$ cat src/rtl/seg_capture_pkg.sv
// Shared glyph constants and the seven-segment decoder used by seg_capture.
package seg_capture_pkg;

    localparam logic [6:0] BLANK = 7'h00;

    // Index of each entry is the hex value it displays.
    localparam logic [6:0] GLYPH_TABLE [16] = '{
        7'h3F, 7'h06, 7'h5B, 7'h4F, 7'h66, 7'h6D, 7'h7D, 7'h07,
        7'h7F, 7'h6F, 7'h77, 7'h7C, 7'h39, 7'h5E, 7'h79, 7'h71
    };

    typedef struct packed {
        logic       hit;
        logic [3:0] value;
    } decode_t;

    function automatic decode_t decode_glyph(input logic [6:0] seg);
        decode_t r;
        r = '0;
        for (int i = 0; i < 16; i++) begin
            if (seg == GLYPH_TABLE[i]) begin
                r.hit   = 1'b1;
                r.value = 4'(i);
            end
        end
        return r;
    endfunction

endpackage

$ cat src/rtl/seg_capture_fifo.sv
// Small digit FIFO; drops (and flags) a push that finds it full with no same-cycle pop.
module seg_capture_fifo #(
    parameter int DEPTH = 4
) (
    input  logic       clk,
    input  logic       rst,
    input  logic       push_i,
    input  logic [3:0] data_i,
    input  logic       pop_i,
    output logic [3:0] data_o,
    output logic       full_o,
    output logic       empty_o,
    output logic       overflow_o
);

    localparam int AW = $clog2(DEPTH);

    logic [3:0]    mem_q [DEPTH];
    logic [AW-1:0] wr_q, rd_q;
    logic [AW:0]   count_q, count_d;
    logic          overflow_q;
    logic          do_push, do_pop;

    assign empty_o    = (count_q == '0);
    assign full_o     = (count_q == (AW+1)'(DEPTH));
    assign do_pop     = pop_i & ~empty_o;
    // A pop in the same cycle frees the slot the push needs.
    assign do_push    = push_i & (~full_o | do_pop);
    assign data_o     = empty_o ? 4'h0 : mem_q[rd_q];
    assign overflow_o = overflow_q;

    always_comb begin
        count_d = count_q;
        case ({do_push, do_pop})
            2'b10:   count_d = count_q + (AW+1)'(1);
            2'b01:   count_d = count_q - (AW+1)'(1);
            default: count_d = count_q;
        endcase
    end

    always_ff @(posedge clk) begin
        if (do_push) begin
            mem_q[wr_q] <= data_i;
        end
    end

    always_ff @(posedge clk) begin
        if (rst) begin
            wr_q       <= '0;
            rd_q       <= '0;
            count_q    <= '0;
            overflow_q <= 1'b0;
        end else begin
            if (do_push) wr_q <= wr_q + 1'b1;
            if (do_pop)  rd_q <= rd_q + 1'b1;
            count_q    <= count_d;
            overflow_q <= overflow_q | (push_i & full_o & ~do_pop);
        end
    end

endmodule

$ cat src/rtl/seg_capture.sv
// Debounces a seven-segment bus, decodes stable glyphs and queues new digits.
// SEG_CAPTURE_ERRCNT_EN adds the saturating err_count output.
module seg_capture
    import seg_capture_pkg::*;
#(
    parameter int STABLE_CYCLES = 4,
    parameter int DEPTH         = 4
) (
    input  logic       clk,
    input  logic       rst,
    input  logic [6:0] segments,
    output logic [3:0] digit,
    output logic       digit_valid,
    input  logic       digit_ready,
    output logic       overflow,
    output logic       bad_glyph
`ifdef SEG_CAPTURE_ERRCNT_EN
    ,
    output logic [7:0] err_count
`endif
);

    localparam logic [3:0] STABLE_MAX = 4'(STABLE_CYCLES);

    logic [6:0] sample_q, prev_q;
    logic [6:0] last_q, last_d;
    logic [3:0] cnt_q, cnt_d;
    logic       bad_q;
    logic       accept, push, bad_event;
    decode_t    dec;
    logic       fifo_empty, fifo_full;
    logic       unused_full;

    assign unused_full = fifo_full;

    always_comb begin
        cnt_d     = '0;
        accept    = 1'b0;
        push      = 1'b0;
        bad_event = 1'b0;
        last_d    = last_q;
        dec       = decode_glyph(sample_q);
        if (sample_q == prev_q) begin
            cnt_d  = (cnt_q == STABLE_MAX) ? cnt_q : cnt_q + 4'd1;
            accept = (cnt_q == STABLE_MAX - 4'd1);
        end
        // A blank re-arms capture so the same glyph can be entered twice in a row.
        if (accept) begin
            if (sample_q == BLANK) begin
                last_d = BLANK;
            end else if (sample_q != last_q) begin
                last_d = sample_q;
                if (dec.hit) push = 1'b1;
                else         bad_event = 1'b1;
            end
        end
    end

    always_ff @(posedge clk) begin
        if (rst) begin
            sample_q <= BLANK;
            prev_q   <= BLANK;
            cnt_q    <= '0;
            last_q   <= BLANK;
            bad_q    <= 1'b0;
        end else begin
            sample_q <= segments;
            prev_q   <= sample_q;
            cnt_q    <= cnt_d;
            last_q   <= last_d;
            bad_q    <= bad_q | bad_event;
        end
    end

    seg_capture_fifo #(
        .DEPTH (DEPTH)
    ) u_fifo (
        .clk        (clk),
        .rst        (rst),
        .push_i     (push),
        .data_i     (dec.value),
        .pop_i      (digit_ready),
        .data_o     (digit),
        .full_o     (fifo_full),
        .empty_o    (fifo_empty),
        .overflow_o (overflow)
    );

    assign digit_valid = ~fifo_empty;
    assign bad_glyph   = bad_q;

`ifdef SEG_CAPTURE_ERRCNT_EN
    logic [7:0] err_q;

    always_ff @(posedge clk) begin
        if (rst) begin
            err_q <= '0;
        end else if (bad_event && err_q != 8'hFF) begin
            err_q <= err_q + 8'd1;
        end
    end

    assign err_count = err_q;
`endif

endmodule

$ cat config.mk
export PLATFORM = asap7
export DESIGN_NAME = seg_capture
export DESIGN_NICKNAME = d
export VERILOG_FILES = /design/src/rtl/seg_capture_pkg.sv /design/src/rtl/seg_capture_fifo.sv /design/src/rtl/seg_capture.sv
export SDC_FILE = /design/constraint.sdc
export NUM_CORES = 1
export LEC_CHECK = 0
export BUFFER_PORTS_ARGS = -buffer_cell BUFx2_ASAP7_75t_R
export CORE_ASPECT_RATIO = 0.5
export CORE_MARGIN = 1
export CORE_UTILIZATION = 61
export CORNER = BC
export CTS_CLUSTER_DIAMETER = 25
export DETAILED_ROUTE_END_ITERATION = 12
export PLACE_DENSITY = 0.9
export SLEW_MARGIN = 5
export SYNTH_ARGS = -nofsm -noshare
export SYNTH_HDL_FRONTEND = slang
export SYNTH_HIERARCHICAL = 1
export SYNTH_MINIMUM_KEEP_SIZE = 0
export SYNTH_SLANG_ARGS = --single-unit
$ cat constraint.sdc
# times in ps, capacitances in fF
create_clock -name clk -period 330 [get_ports clk]
set_input_delay 66 -clock clk [delete_from_list [all_inputs] [get_ports clk]]
set_output_delay 66 -clock clk [all_outputs]
set_load 10 [all_outputs]
$ cat asap7_excerpts/config.mk
# Excerpt of asap7/config.mk
# The design's config.mk overrides what is set with ?=.
export DONT_USE_CELLS          = *x1p*_ASAP7* *xp*_ASAP7*
export DONT_USE_CELLS          += SDF* ICG*
export IO_PLACER_H             ?= M4
export IO_PLACER_V             ?= M5
export MIN_ROUTING_LAYER       ?= M2
export MIN_CLK_ROUTING_LAYER   ?= M4
export MAX_ROUTING_LAYER       ?= M7
$ cat asap7_excerpts/tech.lef
# Excerpt of asap7/lef/asap7_tech_1x_201209.lef
LAYER M2
  TYPE ROUTING ;
  DIRECTION HORIZONTAL ;
  WIDTH 0.018 ;
  PITCH 0.045 0.036 ;
END M2
LAYER M3
  TYPE ROUTING ;
  DIRECTION VERTICAL ;
  PITCH 0.036 ;
  WIDTH 0.018 ;
END M3
LAYER M4
  TYPE ROUTING ;
  DIRECTION HORIZONTAL ;
  PITCH 0.048 ;
  WIDTH 0.024 ;
END M4
LAYER M5
  TYPE ROUTING ;
  DIRECTION VERTICAL ;
  PITCH 0.048 ;
  WIDTH 0.024 ;
END M5
LAYER M6
  TYPE ROUTING ;
  DIRECTION HORIZONTAL ;
  PITCH 0.064 ;
  WIDTH 0.032 ;
END M6
LAYER M7
  TYPE ROUTING ;
  DIRECTION VERTICAL ;
  PITCH 0.064 ;
  WIDTH 0.032 ;
  TYPE ROUTING ;
  DIRECTION VERTICAL ;
END M7
# Excerpt of asap7/lef/asap7sc7p5t_28_R_1x_220121a.lef
SITE asap7sc7p5t
  CLASS CORE ;
  SIZE 0.054 BY 0.270 ;
END asap7sc7p5t
$ cat asap7_excerpts/setRC.tcl
# Excerpt of asap7/setRC.tcl
# Resistance in kohm and capacitance in fF, per um of wire. Final timing uses extracted values instead.
set_layer_rc -layer M2 -resistance 4.62311E-02 -capacitance 1.84542E-01
set_layer_rc -layer M3 -resistance 3.63251E-02 -capacitance 1.53955E-01
set_layer_rc -layer M4 -resistance 2.03083E-02 -capacitance 1.89434E-01
set_layer_rc -layer M5 -resistance 1.93005E-02 -capacitance 1.71593E-01
set_layer_rc -layer M6 -resistance 1.18619E-02 -capacitance 1.76146E-01
set_layer_rc -layer M7 -resistance 1.25311E-02 -capacitance 1.47030E-01
set_wire_rc -signal -resistance 3.23151E-02 -capacitance 1.73323E-01
set_wire_rc -clock -resistance 5.13971E-02 -capacitance 1.44549E-01
$ cat asap7_excerpts/cells.lib
/* Excerpt of the cell library that the flow read, with its values unchanged. Cells: for some kinds
   of gate, the type with the most total area after synthesis of the first run. Some cells of the
   worst setup path after layout of the first run are included. Some of that path's arcs have their
   delay table, in full. Units and nominal conditions, the same in each file, are given once. Other
   cells, attributes and tables are omitted. */
/* asap7/lib/NLDM/asap7sc7p5t_AO_RVT_FF_nldm_211120.lib.gz */
library (asap7sc7p5t_AO_RVT_FF_nldm_211120) {
  delay_model : table_lookup;
  capacitive_load_unit (1,ff);
  leakage_power_unit : "1pW";
  time_unit : "1ps";
  voltage_unit : "1V";
  nom_temperature : 0;
  nom_voltage : 0.77;
  operating_conditions (PVT_0P77V_0C) {
    process : 1;
    temperature : 0;
    voltage : 0.77;
  }
  lu_table_template (delay_template_7x7_x1) {
    variable_1 : input_net_transition;
    variable_2 : total_output_net_capacitance;
  }
  cell (AOI211x1_ASAP7_75t_R) {
    area : 0.17496;
    pin (Y) {
      direction : output;
      function : "(!A1 * !B * !C) + (!A2 * !B * !C)";
      timing () {
        related_pin : "A2";
        timing_sense : negative_unate;
        timing_type : combinational;
        cell_rise (delay_template_7x7_x1) {
          index_1 ("5, 10, 20, 40, 80, 160, 320");
          index_2 ("0.72, 1.44, 2.88, 5.76, 11.52, 23.04, 46.08");
          values ( \
            "9.44511, 12.2701, 17.7861, 28.6861, 50.4146, 93.8245, 180.642", \
            "10.3902, 13.2441, 18.8018, 29.7402, 51.4834, 94.9089, 181.724", \
            "11.7207, 14.8588, 20.5633, 31.5111, 53.3311, 96.7907, 183.591", \
            "13.521, 17.0448, 23.4006, 34.9345, 56.7176, 100.23, 187", \
            "15.8484, 20.1585, 27.4563, 40.3349, 63.3713, 106.856, 193.761", \
            "18.3508, 23.9884, 33.197, 48.2242, 74.3334, 119.877, 207.376", \
            "20.6759, 28.0882, 40.0762, 59.1316, 89.8581, 141.57, 234.81" \
          );
        }
      }
    }
    pin (A1) {
      direction : input;
      capacitance : 0.91577;
      rise_capacitance : 0.9071;
      fall_capacitance : 0.91577;
    }
    pin (A2) {
      direction : input;
      capacitance : 0.997;
      rise_capacitance : 0.981187;
      fall_capacitance : 0.997;
    }
    pin (B) {
      direction : input;
      capacitance : 0.975073;
      rise_capacitance : 0.958762;
      fall_capacitance : 0.975073;
    }
    pin (C) {
      direction : input;
      capacitance : 1.05968;
      rise_capacitance : 1.05968;
      fall_capacitance : 1.05803;
    }
  }
}
/* asap7/lib/NLDM/asap7sc7p5t_SIMPLE_RVT_FF_nldm_211120.lib.gz */
library (asap7sc7p5t_SIMPLE_RVT_FF_nldm_250407) {
  lu_table_template (delay_template_7x7) {
    variable_1 : input_net_transition;
    variable_2 : total_output_net_capacitance;
  }
  cell (AND4x2_ASAP7_75t_R) {
    area : 0.11664;
    pin (Y) {
      direction : output;
      function : "(A * B * C * D)";
      timing () {
        related_pin : "A";
        timing_sense : positive_unate;
        timing_type : combinational;
        cell_fall (delay_template_7x7) {
          index_1 ("5, 10, 20, 40, 80, 160, 320");
          index_2 ("1.44, 2.88, 5.76, 11.52, 23.04, 46.08, 92.16");
          values ( \
            "12.0733, 14.1819, 17.8553, 24.7034, 38.1395, 64.8824, 118.365", \
            "13.7882, 15.8993, 19.5832, 26.4396, 39.8764, 66.6293, 120.112", \
            "16.7743, 18.9133, 22.6112, 29.4847, 42.9251, 69.6696, 123.153", \
            "20.8804, 23.1463, 26.9583, 33.9313, 47.3689, 74.1308, 127.59", \
            "26.2874, 28.715, 32.7101, 39.743, 53.1943, 79.9753, 133.446", \
            "33.1409, 35.9156, 40.2358, 47.4401, 60.8992, 87.6299, 141.12", \
            "41.6279, 44.8503, 49.7076, 57.4257, 71.0175, 97.6834, 151.12" \
          );
        }
      }
    }
    pin (A) {
      direction : input;
      capacitance : 0.656848;
      rise_capacitance : 0.655768;
      fall_capacitance : 0.656848;
    }
    pin (B) {
      direction : input;
      capacitance : 0.613642;
      rise_capacitance : 0.613642;
      fall_capacitance : 0.602716;
    }
    pin (C) {
      direction : input;
      capacitance : 0.611367;
      rise_capacitance : 0.611367;
      fall_capacitance : 0.600087;
    }
    pin (D) {
      direction : input;
      capacitance : 0.629098;
      rise_capacitance : 0.629098;
      fall_capacitance : 0.616871;
    }
  }
  cell (NAND2x1_ASAP7_75t_R) {
    area : 0.08748;
    cell_leakage_power : 73.0228;
    leakage_power () {
      value : 73.0228;
    }
    pin (Y) {
      direction : output;
      function : "(!A) + (!B)";
    }
    pin (A) {
      direction : input;
      capacitance : 1.07898;
      rise_capacitance : 1.07898;
      fall_capacitance : 1.04531;
    }
    pin (B) {
      direction : input;
      capacitance : 1.08055;
      rise_capacitance : 1.07894;
      fall_capacitance : 1.08055;
    }
  }
  cell (XNOR2x2_ASAP7_75t_R) {
    area : 0.16038;
    cell_leakage_power : 154.365;
    leakage_power () {
      value : 154.365;
    }
    pin (Y) {
      direction : output;
      function : "(A * B) + (!A * !B)";
    }
    pin (A) {
      direction : input;
      capacitance : 1.08224;
      rise_capacitance : 1.07583;
      fall_capacitance : 1.08224;
    }
    pin (B) {
      direction : input;
      capacitance : 1.01434;
      rise_capacitance : 1.01434;
      fall_capacitance : 0.918217;
    }
  }
}
/* asap7/lib/NLDM/asap7sc7p5t_SEQ_RVT_FF_nldm_220123.lib */
library (asap7sc7p5t_SEQ_RVT_FF_nldm_220123) {
  cell (DFFHQNx1_ASAP7_75t_R) {
    area : 0.2916;
    leakage_power () {
      value : 150.698;
    }
    pin (QN) {
      direction : output;
      function : "IQN";
    }
    pin (CLK) {
      direction : input;
      capacitance : 0.52201;
      rise_capacitance : 0.517449;
      fall_capacitance : 0.52201;
    }
    pin (D) {
      direction : input;
      capacitance : 0.62135;
      rise_capacitance : 0.62135;
      fall_capacitance : 0.619256;
    }
    ff (IQN,IQNN) {
      clocked_on : "CLK";
      next_state : "!D";
    }
  }
}
* Cells and area after synthesis of the first run, for the excerpt's cell types
Instances and area:
- DFFHQNx1 | count 52, area of all instances 15.163 um^2
- NAND2x1 | count 26, area of all instances 2.274 um^2
- XNOR2x2 | count 14, area of all instances 2.245 um^2
- AOI211x1 | count 1, area of all instances 0.175 um^2
- AND4x2 | count 1, area of all instances 0.117 um^2
- types not in the excerpt (35) | count 225, area of all instances 21.374 um^2
- all cells | count 319, area of all instances 41.349 um^2

* Worst setup path after layout of the first run, arc by arc
With extracted wires. A load is pins plus wire; the timer also models wire resistance, so a delay can differ from the table's value at that load.
Start of the path: kind register to register, clock arrival at the launching flip-flop 43.7 ps
Arcs:
- DFFHQNx1 | arc CLK -> QN, edge in and out rise -> fall, wire delay to the input 0.0 ps, slew at the input 22.7 ps, fanout 12, output load 11.82 fF, arc delay 69.9 ps
- OR4x1 | arc B -> Y, edge in and out fall -> fall, wire delay to the input 1.9 ps, slew at the input 70.0 ps, fanout 1, output load 0.78 fF, arc delay 35.5 ps
- OR4x1 | arc D -> Y, edge in and out fall -> fall, wire delay to the input 0.1 ps, slew at the input 11.2 ps, fanout 2, output load 2.50 fF, arc delay 32.6 ps
- OA21x2 | arc B -> Y, edge in and out fall -> fall, wire delay to the input 0.2 ps, slew at the input 20.4 ps, fanout 3, output load 3.36 fF, arc delay 20.0 ps
- AND4x2 | arc A -> Y, edge in and out fall -> fall, wire delay to the input 0.2 ps, slew at the input 13.2 ps, fanout 2, output load 1.77 fF, arc delay 15.2 ps
- AOI211x1 | arc A2 -> Y, edge in and out fall -> rise, wire delay to the input 0.1 ps, slew at the input 7.8 ps, fanout 1, output load 0.81 fF, arc delay 10.3 ps
- BUFx3 | arc A -> Y, edge in and out rise -> rise, wire delay to the input 0.1 ps, slew at the input 19.3 ps, fanout 13, output load 11.21 fF, arc delay 24.5 ps
- AND3x1 | arc C -> Y, edge in and out rise -> rise, wire delay to the input 1.8 ps, slew at the input 27.4 ps, fanout 1, output load 1.42 fF, arc delay 22.2 ps
- OAI21x1 | arc B -> Y, edge in and out rise -> fall, wire delay to the input 0.1 ps, slew at the input 14.0 ps, fanout 8, output load 7.40 fF, arc delay 22.3 ps
- NAND2x1 | arc B -> Y, edge in and out fall -> rise, wire delay to the input 0.7 ps, slew at the input 39.3 ps, fanout 1, output load 0.76 fF, arc delay 13.4 ps
- OA21x2 | arc B -> Y, edge in and out rise -> rise, wire delay to the input 0.1 ps, slew at the input 14.5 ps, fanout 1, output load 0.73 fF, arc delay 16.7 ps
At the end point: data arrival time 331.4 ps, required time 367.2 ps, path slack 35.8 ps

==> metrics.yaml, run 1 <==
final_cell_mix: "DFFHQNx1, INVx1, NAND2x1, NOR2x1"
rr_endpoint: "u_fifo/mem_q[0][3]$_DFFE_PP_"
numCtsBuffers: 5
yosysTopAreaCell: "DFFHQNx1"
drv_slew: 0
cp_slowest_cell: "DFFHQNx1"
hold_path_end: "sample_q[3]$_SDFF_PP0_"
dieWidth_um: 13.6
io_pins: 17
crit_path_start_kind: "register"
synthToLayoutAreaGrowth_pct: 4.69
avgSynthCellArea_um2: 0.130
hold_violations: 0
synth_top_cell_area_share_pct: 36.7
clkTransAtPathRegs_ps: 23
dp_hpwl_um: 481
worstMarginPinSlew_ps: 96.0
cts_sinks: 52
power.density_nw_per_um2: 9900
ff2ff_setup_slack_ps: 36
crit_required_ps: 367
cp_top_family: "simple AND/OR/NAND/NOR gates"
rows: 21
fmax_ghz: 3.40
stdcell_area_um2: 43.3
worstHoldStart: "segments[3]"
pre_cts_slack_ps: 38.2
root_buffer: "BUFx4"
path_buf_inv: 1
dr.pass1.iters: 4
grt_pass1_wl_mm: 1.10
drc: 0
initial_utilization_pct: 62.8
gp_congestion: 0.570
dieArea_um2: 107
slew_headroom_pct: 70.0
wire_per_inst_um: 1.73
synth_cell_types: 40
worst_clock_skew_ps: 3.20
final_common_cell: "DFFHQNx1"
htree_num_levels: 2
cp_max_fo: 13
synth_seq_cells: 52
ys_warn_count: 33
grt_usage_pct: 7.90
grt_overflow: 0
via_count: 2686
chipHeight_um: 7.82
drv_cap: 0
netlist_instances: 319
fin_crit_ps: 294
cts_tree: "built"
regToRegStartpoint: "sample_q[2]$_SDFF_PP0_"
crit_path_cell_trace: "OR4x1, OR4x1, OA21x2, AND4x2, AOI211x1, BUFx3, AND3x1, OAI21x1, NAND2x1, OA21x2"
vias_per_cell: 7.20
cts_hold_buf: 0
min_path_cells: 2
layout.nets: 340
wl_um: 647
grt_max_degree: 18
outcome: "finished, final reports clean"
postRouteAntennaNets: 0
fin_crit_sh_pct: 89.2
path_class: "register to register"
clk_path_buf_depth: 2
finalSetupViolCount: 0
yosysSeqAreaShare_pct: 36.7
setup_slack_ps: 35.8
core-area_um2: 65.8
dpl_cell_area_um2: 42.3
insertedDiodeCount: 0
fin_tns_setup_ps: 0
holdCritPathClass: "input port to register"
clk_latency_ps: 45
vdd_ir_drop_max_v: 0.00372
grt_pass1_vias: 2578
syn-cell-area_um2: 41.3
synth_fp_nets: 329
nFillCells: 285
rsz0062_at_grt: "false"
initialDrtViolationCount: 101
post_cts_resized: 0
ys_top_cells_by_area: "DFFHQNx1, NAND2x1, XNOR2x2"
io_buffers: 16
post-cts-setup-buffer-count: 0
p_leak_nw: 30.2
crit_arrival_ps: 331
r2r_cells: 10
end_kind: "register"
max_stage_delay_ps: 70
layout-drive-gt1-share_pct: 37.8
==> cell type report <==
| cell class | count | area [µm²] | area share (%) |
|---|---|---|---|
| inverter | 40 | 1.78 | 4.11 |
| multi-input combinational | 210 | 22.5 | 52.1 |
| clock buffer | 7 | 0.860 | 1.99 |
| timing repair buffer | 21 | 1.60 | 3.70 |
| tap | 42 | 1.22 | 2.83 |
| sequential | 52 | 15.2 | 35.0 |
| clock inverter | 1 | 0.117 | 0.269 |
==> cells in the mapped netlist <==
| master | instances |
|---|---|
| XNOR2x2 | 14 |
| AND3x2 | 1 |
| INVx1 | 39 |
| NOR2x1 | 22 |
| XNOR2x1 | 1 |
| AO21x1 | 8 |
| NAND2x2 | 2 |
| OA33x2 | 1 |
| XOR2x2 | 5 |
| OAI21x1 | 6 |
| NAND3x1 | 2 |
| BUFx2 | 6 |
| DFFHQNx1 | 52 |
| OA211x2 | 18 |
| BUFx3 | 2 |
| AND2x4 | 2 |
| OR2x2 | 1 |
| OR2x6 | 1 |
| AOI21x1 | 3 |
| AND4x2 | 1 |
| AND5x1 | 3 |
| OR3x2 | 1 |
| INVx3 | 1 |
| OR5x1 | 1 |
| NAND3x2 | 1 |
| OR3x1 | 9 |
| AND2x2 | 16 |
| AO211x2 | 1 |
| OR4x1 | 5 |
| BUFx4f | 2 |
| BUFx6f | 7 |
| AND3x1 | 18 |
| OA21x2 | 18 |
| NAND2x1 | 26 |
| AND4x1 | 7 |
| AO32x1 | 2 |
| AO21x2 | 11 |
| NOR2x2 | 1 |
| AOI22x1 | 1 |
| AOI211x1 | 1 |
==> through the flow <==
step	hold slack (ps)	utilization, %	cells	power (mW)
2_1_floorplan	44.1	-	319	0.287
3_3_place_gp	45.4	64.3	365	0.290
3_5_place_dp	45.6	64.3	365	0.290
4_1_cts	31.1	65.8	373	0.429
5_1_grt	30.0	65.8	373	0.436
6_report	30.5	65.8	373	0.429
==> power by group <==
part	switching (mW)	internal, mW
Combinational	0.0182	0.0183
Clock	0.0801	0.0674
Sequential	0.00648	0.238
Total	0.105	0.324
==> worst reg2reg max path: stages (launching register included) <==
cell	delay [ps]
DFFHQNx1	70
OR4x1	37
OR4x1	33
OA21x2	20
AND4x2	15
AOI211x1	10
BUFx3	25
AND3x1	24
OAI21x1	22
NAND2x1	14
OA21x2	17
==> logic make-up after synthesis <==
| group | share of synthesized area (%) |
|---|---|
| AND/OR/NAND/NOR | 28.0 |
| AO/OA/AOI/OAI | 18.7 |
| buffers and inverters | 8.82 |
| flip-flops | 36.7 |
| XOR/XNOR | 7.79 |
==> how the worst max path moves through the flow <==
stage | to | cells past startpoint | start
2_1_floorplan | u_fifo/mem_q[0][0]$_DFFE_PP_ | 11 | sample_q[6]$_SDFF_PP0_
4_1_cts | u_fifo/mem_q[0][1]$_DFFE_PP_ | 10 | sample_q[2]$_SDFF_PP0_
5_1_grt | u_fifo/mem_q[0][3]$_DFFE_PP_ | 10 | sample_q[2]$_SDFF_PP0_
6_report | u_fifo/mem_q[0][3]$_DFFE_PP_ | 10 | sample_q[2]$_SDFF_PP0_
3_5_place_dp | u_fifo/mem_q[0][1]$_DFFE_PP_ | 10 | sample_q[2]$_SDFF_PP0_
3_3_place_gp | u_fifo/mem_q[0][0]$_DFFE_PP_ | 10 | sample_q[2]$_SDFF_PP0_
==> flip-flops by register name, indices dropped and copies added, names as in the netlist, named ones only <==
name,count
prev_q,7
last_q,7
u_fifo/wr_q,2
cnt_q,4
bad_glyph,1
u_fifo/overflow_o,1
u_fifo/mem_q,16
u_fifo/count_q,3
u_fifo/rd_q,2
sample_q,7
==> routing by layer <==
metal	wire (µm)	up-vias	share of wire, %	GRT usage, %
M6	0	0	0	0
M2	258	1447	40	17.1
M1	-	1087	-	-
M4	43	22	6.6	2.28
M7	0	-	0	0
M5	15	0	2.3	1.54
M3	330	130	51	17.3
(Power assumes the default switching activity.)
==> run 2: changes to the inputs <==
Settings changed: BUFFER_PORTS_ARGS -buffer_cell BUFx2_ASAP7_75t_R to unset, CAP_MARGIN set to 20, CORE_UTILIZATION 61 to 63, DONT_BUFFER_PORTS set to 1, PLACE_DENSITY 0.9 to 0.89.
==> run 2 against run 1 <==
Compared with the run above: first-iteration DRC count decreased by 50%; combinational power shrank 13%; highest routed layer unchanged; total power rose by 5.9%; critical endpoint is now u_fifo/mem_q[0][2]$_DFFE_PP_; hold slack worse by 17 ps; largest power group unchanged; cell count down 5.1%; cell area fell by 2.4%; via count is 4.8% lower; sequential cell count is the same; clock skew grew 0.25 ps; worst setup slack worse by 1.4 ps.
==> metrics.yaml, run 2 (synthesis results as in run 1) <==
multi_input_area_um2: 22.5
cts_tree: "built"
crit_required_ps: 367
cp_max_fo: 13
fin_crit_ps: 296
initial_utilization_pct: 67.2
dieArea_um2: 104
dpl_cell_area_um2: 41.0
initialDrtViolationCount: 50
p_switching_mw: 0.101
post-cts-setup-buffer-count: 0
clk_path_buf_depth: 2
dr.pass1.iters: 4
p_leak_nw: 29.5
use_m3_pct: 16.6
rows: 20
seqPwrFrac_pct: 53.8
rsz0062_at_grt: "false"
cts_hold_buf: 0
via_count: 2558
wire_per_inst_um: 1.77
grt.busiest_layer: "M2"
fmax_ghz: 3.38
grtUsagem4_pct: 3.39
seq_area_um2: 15.2
path_class: "register to register"
numCtsBuffers: 5
dp.cells: 346
wl_um: 627
holdWs_ps: 13.6
cts_sinks: 52
crit_path_start_kind: "register"
combinationalPowerShare_pct: 7.0
clk_latency_ps: 45
outcome: "finished, final reports clean"
gp_congestion: 0.571
netSwitchingFraction_pct: 22.2
postRouteAntennaNets: 0
drc: 0
fin_tns_setup_ps: 0
drv_slew: 0
grt_pass1_wl_mm: 1.08
final_common_cell: "DFFHQNx1"
vdd_ir_drop_max_v: 0.00454
vias_per_cell: 7.23
drv_cap: 0
nFillCells: 304
hold_violations: 0
grt_usage_pct: 7.98
layout.nets: 323
pwr-share-clk_pct: 39.2
finalSetupViolCount: 0
worstMarginPinSlew_ps: 97.9
post_cts_resized: 0
p_int_mw: 0.353
io_pins: 17
stdcell_area_um2: 42.3
core-area_um2: 61.5
grt_overflow: 0
io_buffers: 0
largest_register_ffs: 16
slew_headroom_pct: 69.4
globalRoutem2Util_pct: 17.5
holdCritPathClass: "input port to register"
crit_arrival_ps: 333
end_kind: "register"
final_cells: 354
insertedDiodeCount: 0
synthToLayoutAreaGrowth_pct: 2.19
chipHeight_um: 7.73
htree_num_levels: 2
grt_pass1_vias: 2438
root_buffer: "BUFx4"
final_cell_mix: "DFFHQNx1, INVx1, NAND2x1, NOR2x1"
layout-drive-gt1-share_pct: 34.4
fin_crit_sh_pct: 89.6
dieWidth_um: 13.5
clkTransAtPathRegs_ps: 22
power.density_nw_per_um2: 10700
regMostFlops: "u_fifo/mem_q"
worst_clock_skew_ps: 3.44
grt_max_degree: 18
dp_hpwl_um: 473
[run 2: cell count changes in the layout (fill, tap and decap cells not counted), sizes merged]
cell | previous run | this run
BUF | 28 | 11
[run 2: final timing paths]
check                          startpoint                            to  depth (start not counted)  slack (ps)
max                sample_q[2]$_SDFF_PP0_  u_fifo/mem_q[0][2]$_DFFE_PP_                         10          34
min                                   rst   u_fifo/wr_q[1]$_SDFFE_PP0P_                          1          14
max reg2reg        sample_q[2]$_SDFF_PP0_  u_fifo/mem_q[0][2]$_DFFE_PP_                         10          34
min reg2reg  u_fifo/mem_q[2][1]$_DFFE_PP_  u_fifo/mem_q[2][1]$_DFFE_PP_                          2          46
[run 2: power by group through the flow]
stage	logic (mW)	registers [mW]	clock network [mW]
2_1_floorplan	0.0370	0.250	0
3_3_place_gp	0.0314	0.254	0
3_5_place_dp	0.0317	0.254	0
4_1_cts	0.0318	0.244	0.179
5_1_grt	0.0330	0.245	0.185
6_report	0.0319	0.244	0.178
[run 2: critical path, stage by stage (launching register included)]
cell and delay, ps:
DFFHQNx1 70, OR4x1 35, OR4x1 32, OA21x2 20
AND4x2 15, AOI211x1 11, BUFx3 24, AND3x1 22
OAI21x1 23, NAND2x1 15, OA21x2 17
[run 2: metrics by stage]
stage | setup slack [ps] | util [%] | power [mW]
global placement | 43.9 | 66.6 | 0.285
detailed placement | 34.5 | 66.6 | 0.286
CTS | 36.5 | 68.7 | 0.455
floorplan | 49.4 | - | 0.287
finish | 34.3 | 68.7 | 0.454
global route | 27.1 | 68.7 | 0.462
[run 2: final cells by class]
cell class	instances	share of cell area, %
Clock buffer	7	2.80
Clock inverter	1	0.173
Inverter	40	4.21
Multi-Input combinational cell	210	53.3
Sequential cell	52	35.9
Tap cell	40	2.76
Timing Repair Buffer	4	0.828
[run 2: routing by layer]
layer  up-vias  wire (µm)  share of wire [%]
M7           -          0                  0
M6           0          0                  0
M5           0         12                1.9
M4          13         56                8.9
M3         129        305                 49
M2        1364        252                 40
M1        1052          -                  -
==> run 3: changes to the inputs <==
Settings changed: CAP_MARGIN 20 to unset, CORE_MARGIN 1 to 0.75.
==> run 3 against run 2 <==
Compared with the run above: first-iteration DRC count rose by 52%; sequential cell count stayed put; total power fell by 11%; worst setup slack improved by 1.4 ps; wire length increased by 1.3%; largest cell class unchanged.
==> metrics.yaml, run 3 (synthesis results as in run 1) <==
outcome: "finished, final reports clean"
crit_path_start_kind: "register"
wl_um: 635
grt_max_degree: 18
wire_per_inst_um: 1.78
largest_register_ffs: 16
setup_slack_ps: 35.8
fin_crit_ps: 294
regMostFlops: "u_fifo/mem_q"
rows: 20
grt_usage_pct: 9.07
rr_endpoint: "u_fifo/mem_q[0][0]$_DFFE_PP_"
numCtsBuffers: 5
crit_required_ps: 367
vias_per_cell: 7.29
finalSetupViolCount: 0
synthToLayoutAreaGrowth_pct: 1.55
nFillCells: 281
layout-drive-gt1-share_pct: 34.8
cp_max_fo: 13
regToRegStartpoint: "sample_q[2]$_SDFF_PP0_"
p_int_mw: 0.308
cts_hold_buf: 0
worst_clock_skew_ps: 2.48
initialDrtViolationCount: 76
cts_sinks: 52
layout.nets: 325
final_cell_mix: "DFFHQNx1, INVx1, NAND2x1, NOR2x1"
gp_congestion: 0.579
grt_pass1_wl_mm: 1.08
drc: 0
clk_latency_ps: 44
endpoint: "u_fifo/mem_q[0][0]$_DFFE_PP_"
vdd_ir_drop_max_v: 0.00340
worstHoldStart: "rst"
root_buffer: "BUFx4"
total_power_mw: 0.406
worstMarginPinSlew_ps: 96.4
p_switching_mw: 0.0981
chipHeight_um: 7.23
clk_path_buf_depth: 2
grt_pass1_vias: 2440
seq_area_um2: 15.2
postRouteAntennaNets: 0
holdCritPathClass: "input port to register"
pre_cts_slack_ps: 36.5
fmax_ghz: 3.40
crit_arrival_ps: 331
dr.pass1.iters: 4
pwr-share-clk_pct: 31.7
hold_violations: 0
ff2ff_setup_slack_ps: 36
final_common_cell: "DFFHQNx1"
drv_slew: 0
r2r_cells: 10
end_kind: "register"
post-cts-setup-buffer-count: 0
path_class: "register to register"
power.density_nw_per_um2: 9670
via_count: 2597
grt_overflow: 0
fin_tns_setup_ps: 0
fin_crit_sh_pct: 89.2
post_cts_resized: 0
dieArea_um2: 93.7
slew_headroom_pct: 69.9
clkTransAtPathRegs_ps: 20
io_buffers: 0
rsz0062_at_grt: "false"
combinationalPowerShare_pct: 8.0
initial_utilization_pct: 66.9
netSwitchingFraction_pct: 24.2
htree_num_levels: 2
dp_hpwl_um: 485
seqPwrFrac_pct: 60.3
core-area_um2: 61.8
insertedDiodeCount: 0
dieWidth_um: 13.0
multi_input_area_um2: 22.5
io_pins: 17
startpoint: "sample_q[2]$_SDFF_PP0_"
drv_cap: 0
p_leak_nw: 29.2
cts_tree: "built"
-- run 3: changes by cell type in the layout (fill, tap and decap cells not counted) --
cell,before,now
BUFx4f,0,2
BUFx24,1,0
BUFx12,1,0
BUFx3,4,6
-- run 3: area by class of cell --
cell class              instances  share of cell area, %
inverters                      40                   4.24
clock inverters                 1                  0.174
repair buffers                  6                   1.25
well taps                      40                   2.78
flip-flops and latches         52                   36.1
multi-input cells             210                   53.7
clock buffers                   7                   1.77
-- run 3: power by group through the flow --
stage / logic, mW / clock network, mW / registers [mW]
after floorplan: 0.0370 / 0 / 0.250
after global placement: 0.0319 / 0 / 0.254
after detailed placement: 0.0323 / 0 / 0.254
after CTS: 0.0324 / 0.129 / 0.245
after global routing: 0.0338 / 0.136 / 0.245
final: 0.0326 / 0.129 / 0.245
-- run 3: worst min path at each step --
stage / cells after the start / slack [ps] / end
after global routing: 1 / 12 / u_fifo/wr_q[1]$_SDFFE_PP0P_
after global placement: 2 / 45 / u_fifo/mem_q[2][2]$_DFFE_PP_
after floorplan: 2 / 44 / u_fifo/mem_q[2][0]$_DFFE_PP_
after CTS: 1 / 13 / u_fifo/wr_q[1]$_SDFFE_PP0P_
final: 1 / 13 / u_fifo/wr_q[1]$_SDFFE_PP0P_
after detailed placement: 2 / 45 / u_fifo/mem_q[2][0]$_DFFE_PP_
-- run 3: layer usage --
metal / track usage (%) / routed length [µm] / vias to the layer above
M1: - / - / 1057
M2: 19.4 / 255 / 1395
M3: 19.3 / 316 / 124
M4: 3.26 / 45 / 21
M5: 2.13 / 18 / 0
M6: 0 / 0 / 0
M7: 0 / 0 / -
-- run 3: critical path: stages, from the launching register on --
cell and delay (ps):
DFFHQNx1 69, OR4x1 36, OR4x1 32, OA21x2 20, AND4x2 15, AOI211x1 10
BUFx3 24, AND3x1 22, OAI21x1 23, NAND2x1 14, OA21x2 17
-- run 3: metrics by stage --
step | utilization (%) | cells | hold slack, ps | cell area (µm²)
floorplan | - | 319 | 44.1 | 41.3
global placement | 66.6 | 348 | 45.2 | 41.2
detailed placement | 66.6 | 348 | 45.4 | 41.2
CTS | 67.9 | 356 | 13.1 | 42.0
global route | 67.9 | 356 | 11.6 | 42.0
finish | 67.9 | 356 | 13.2 | 42.0
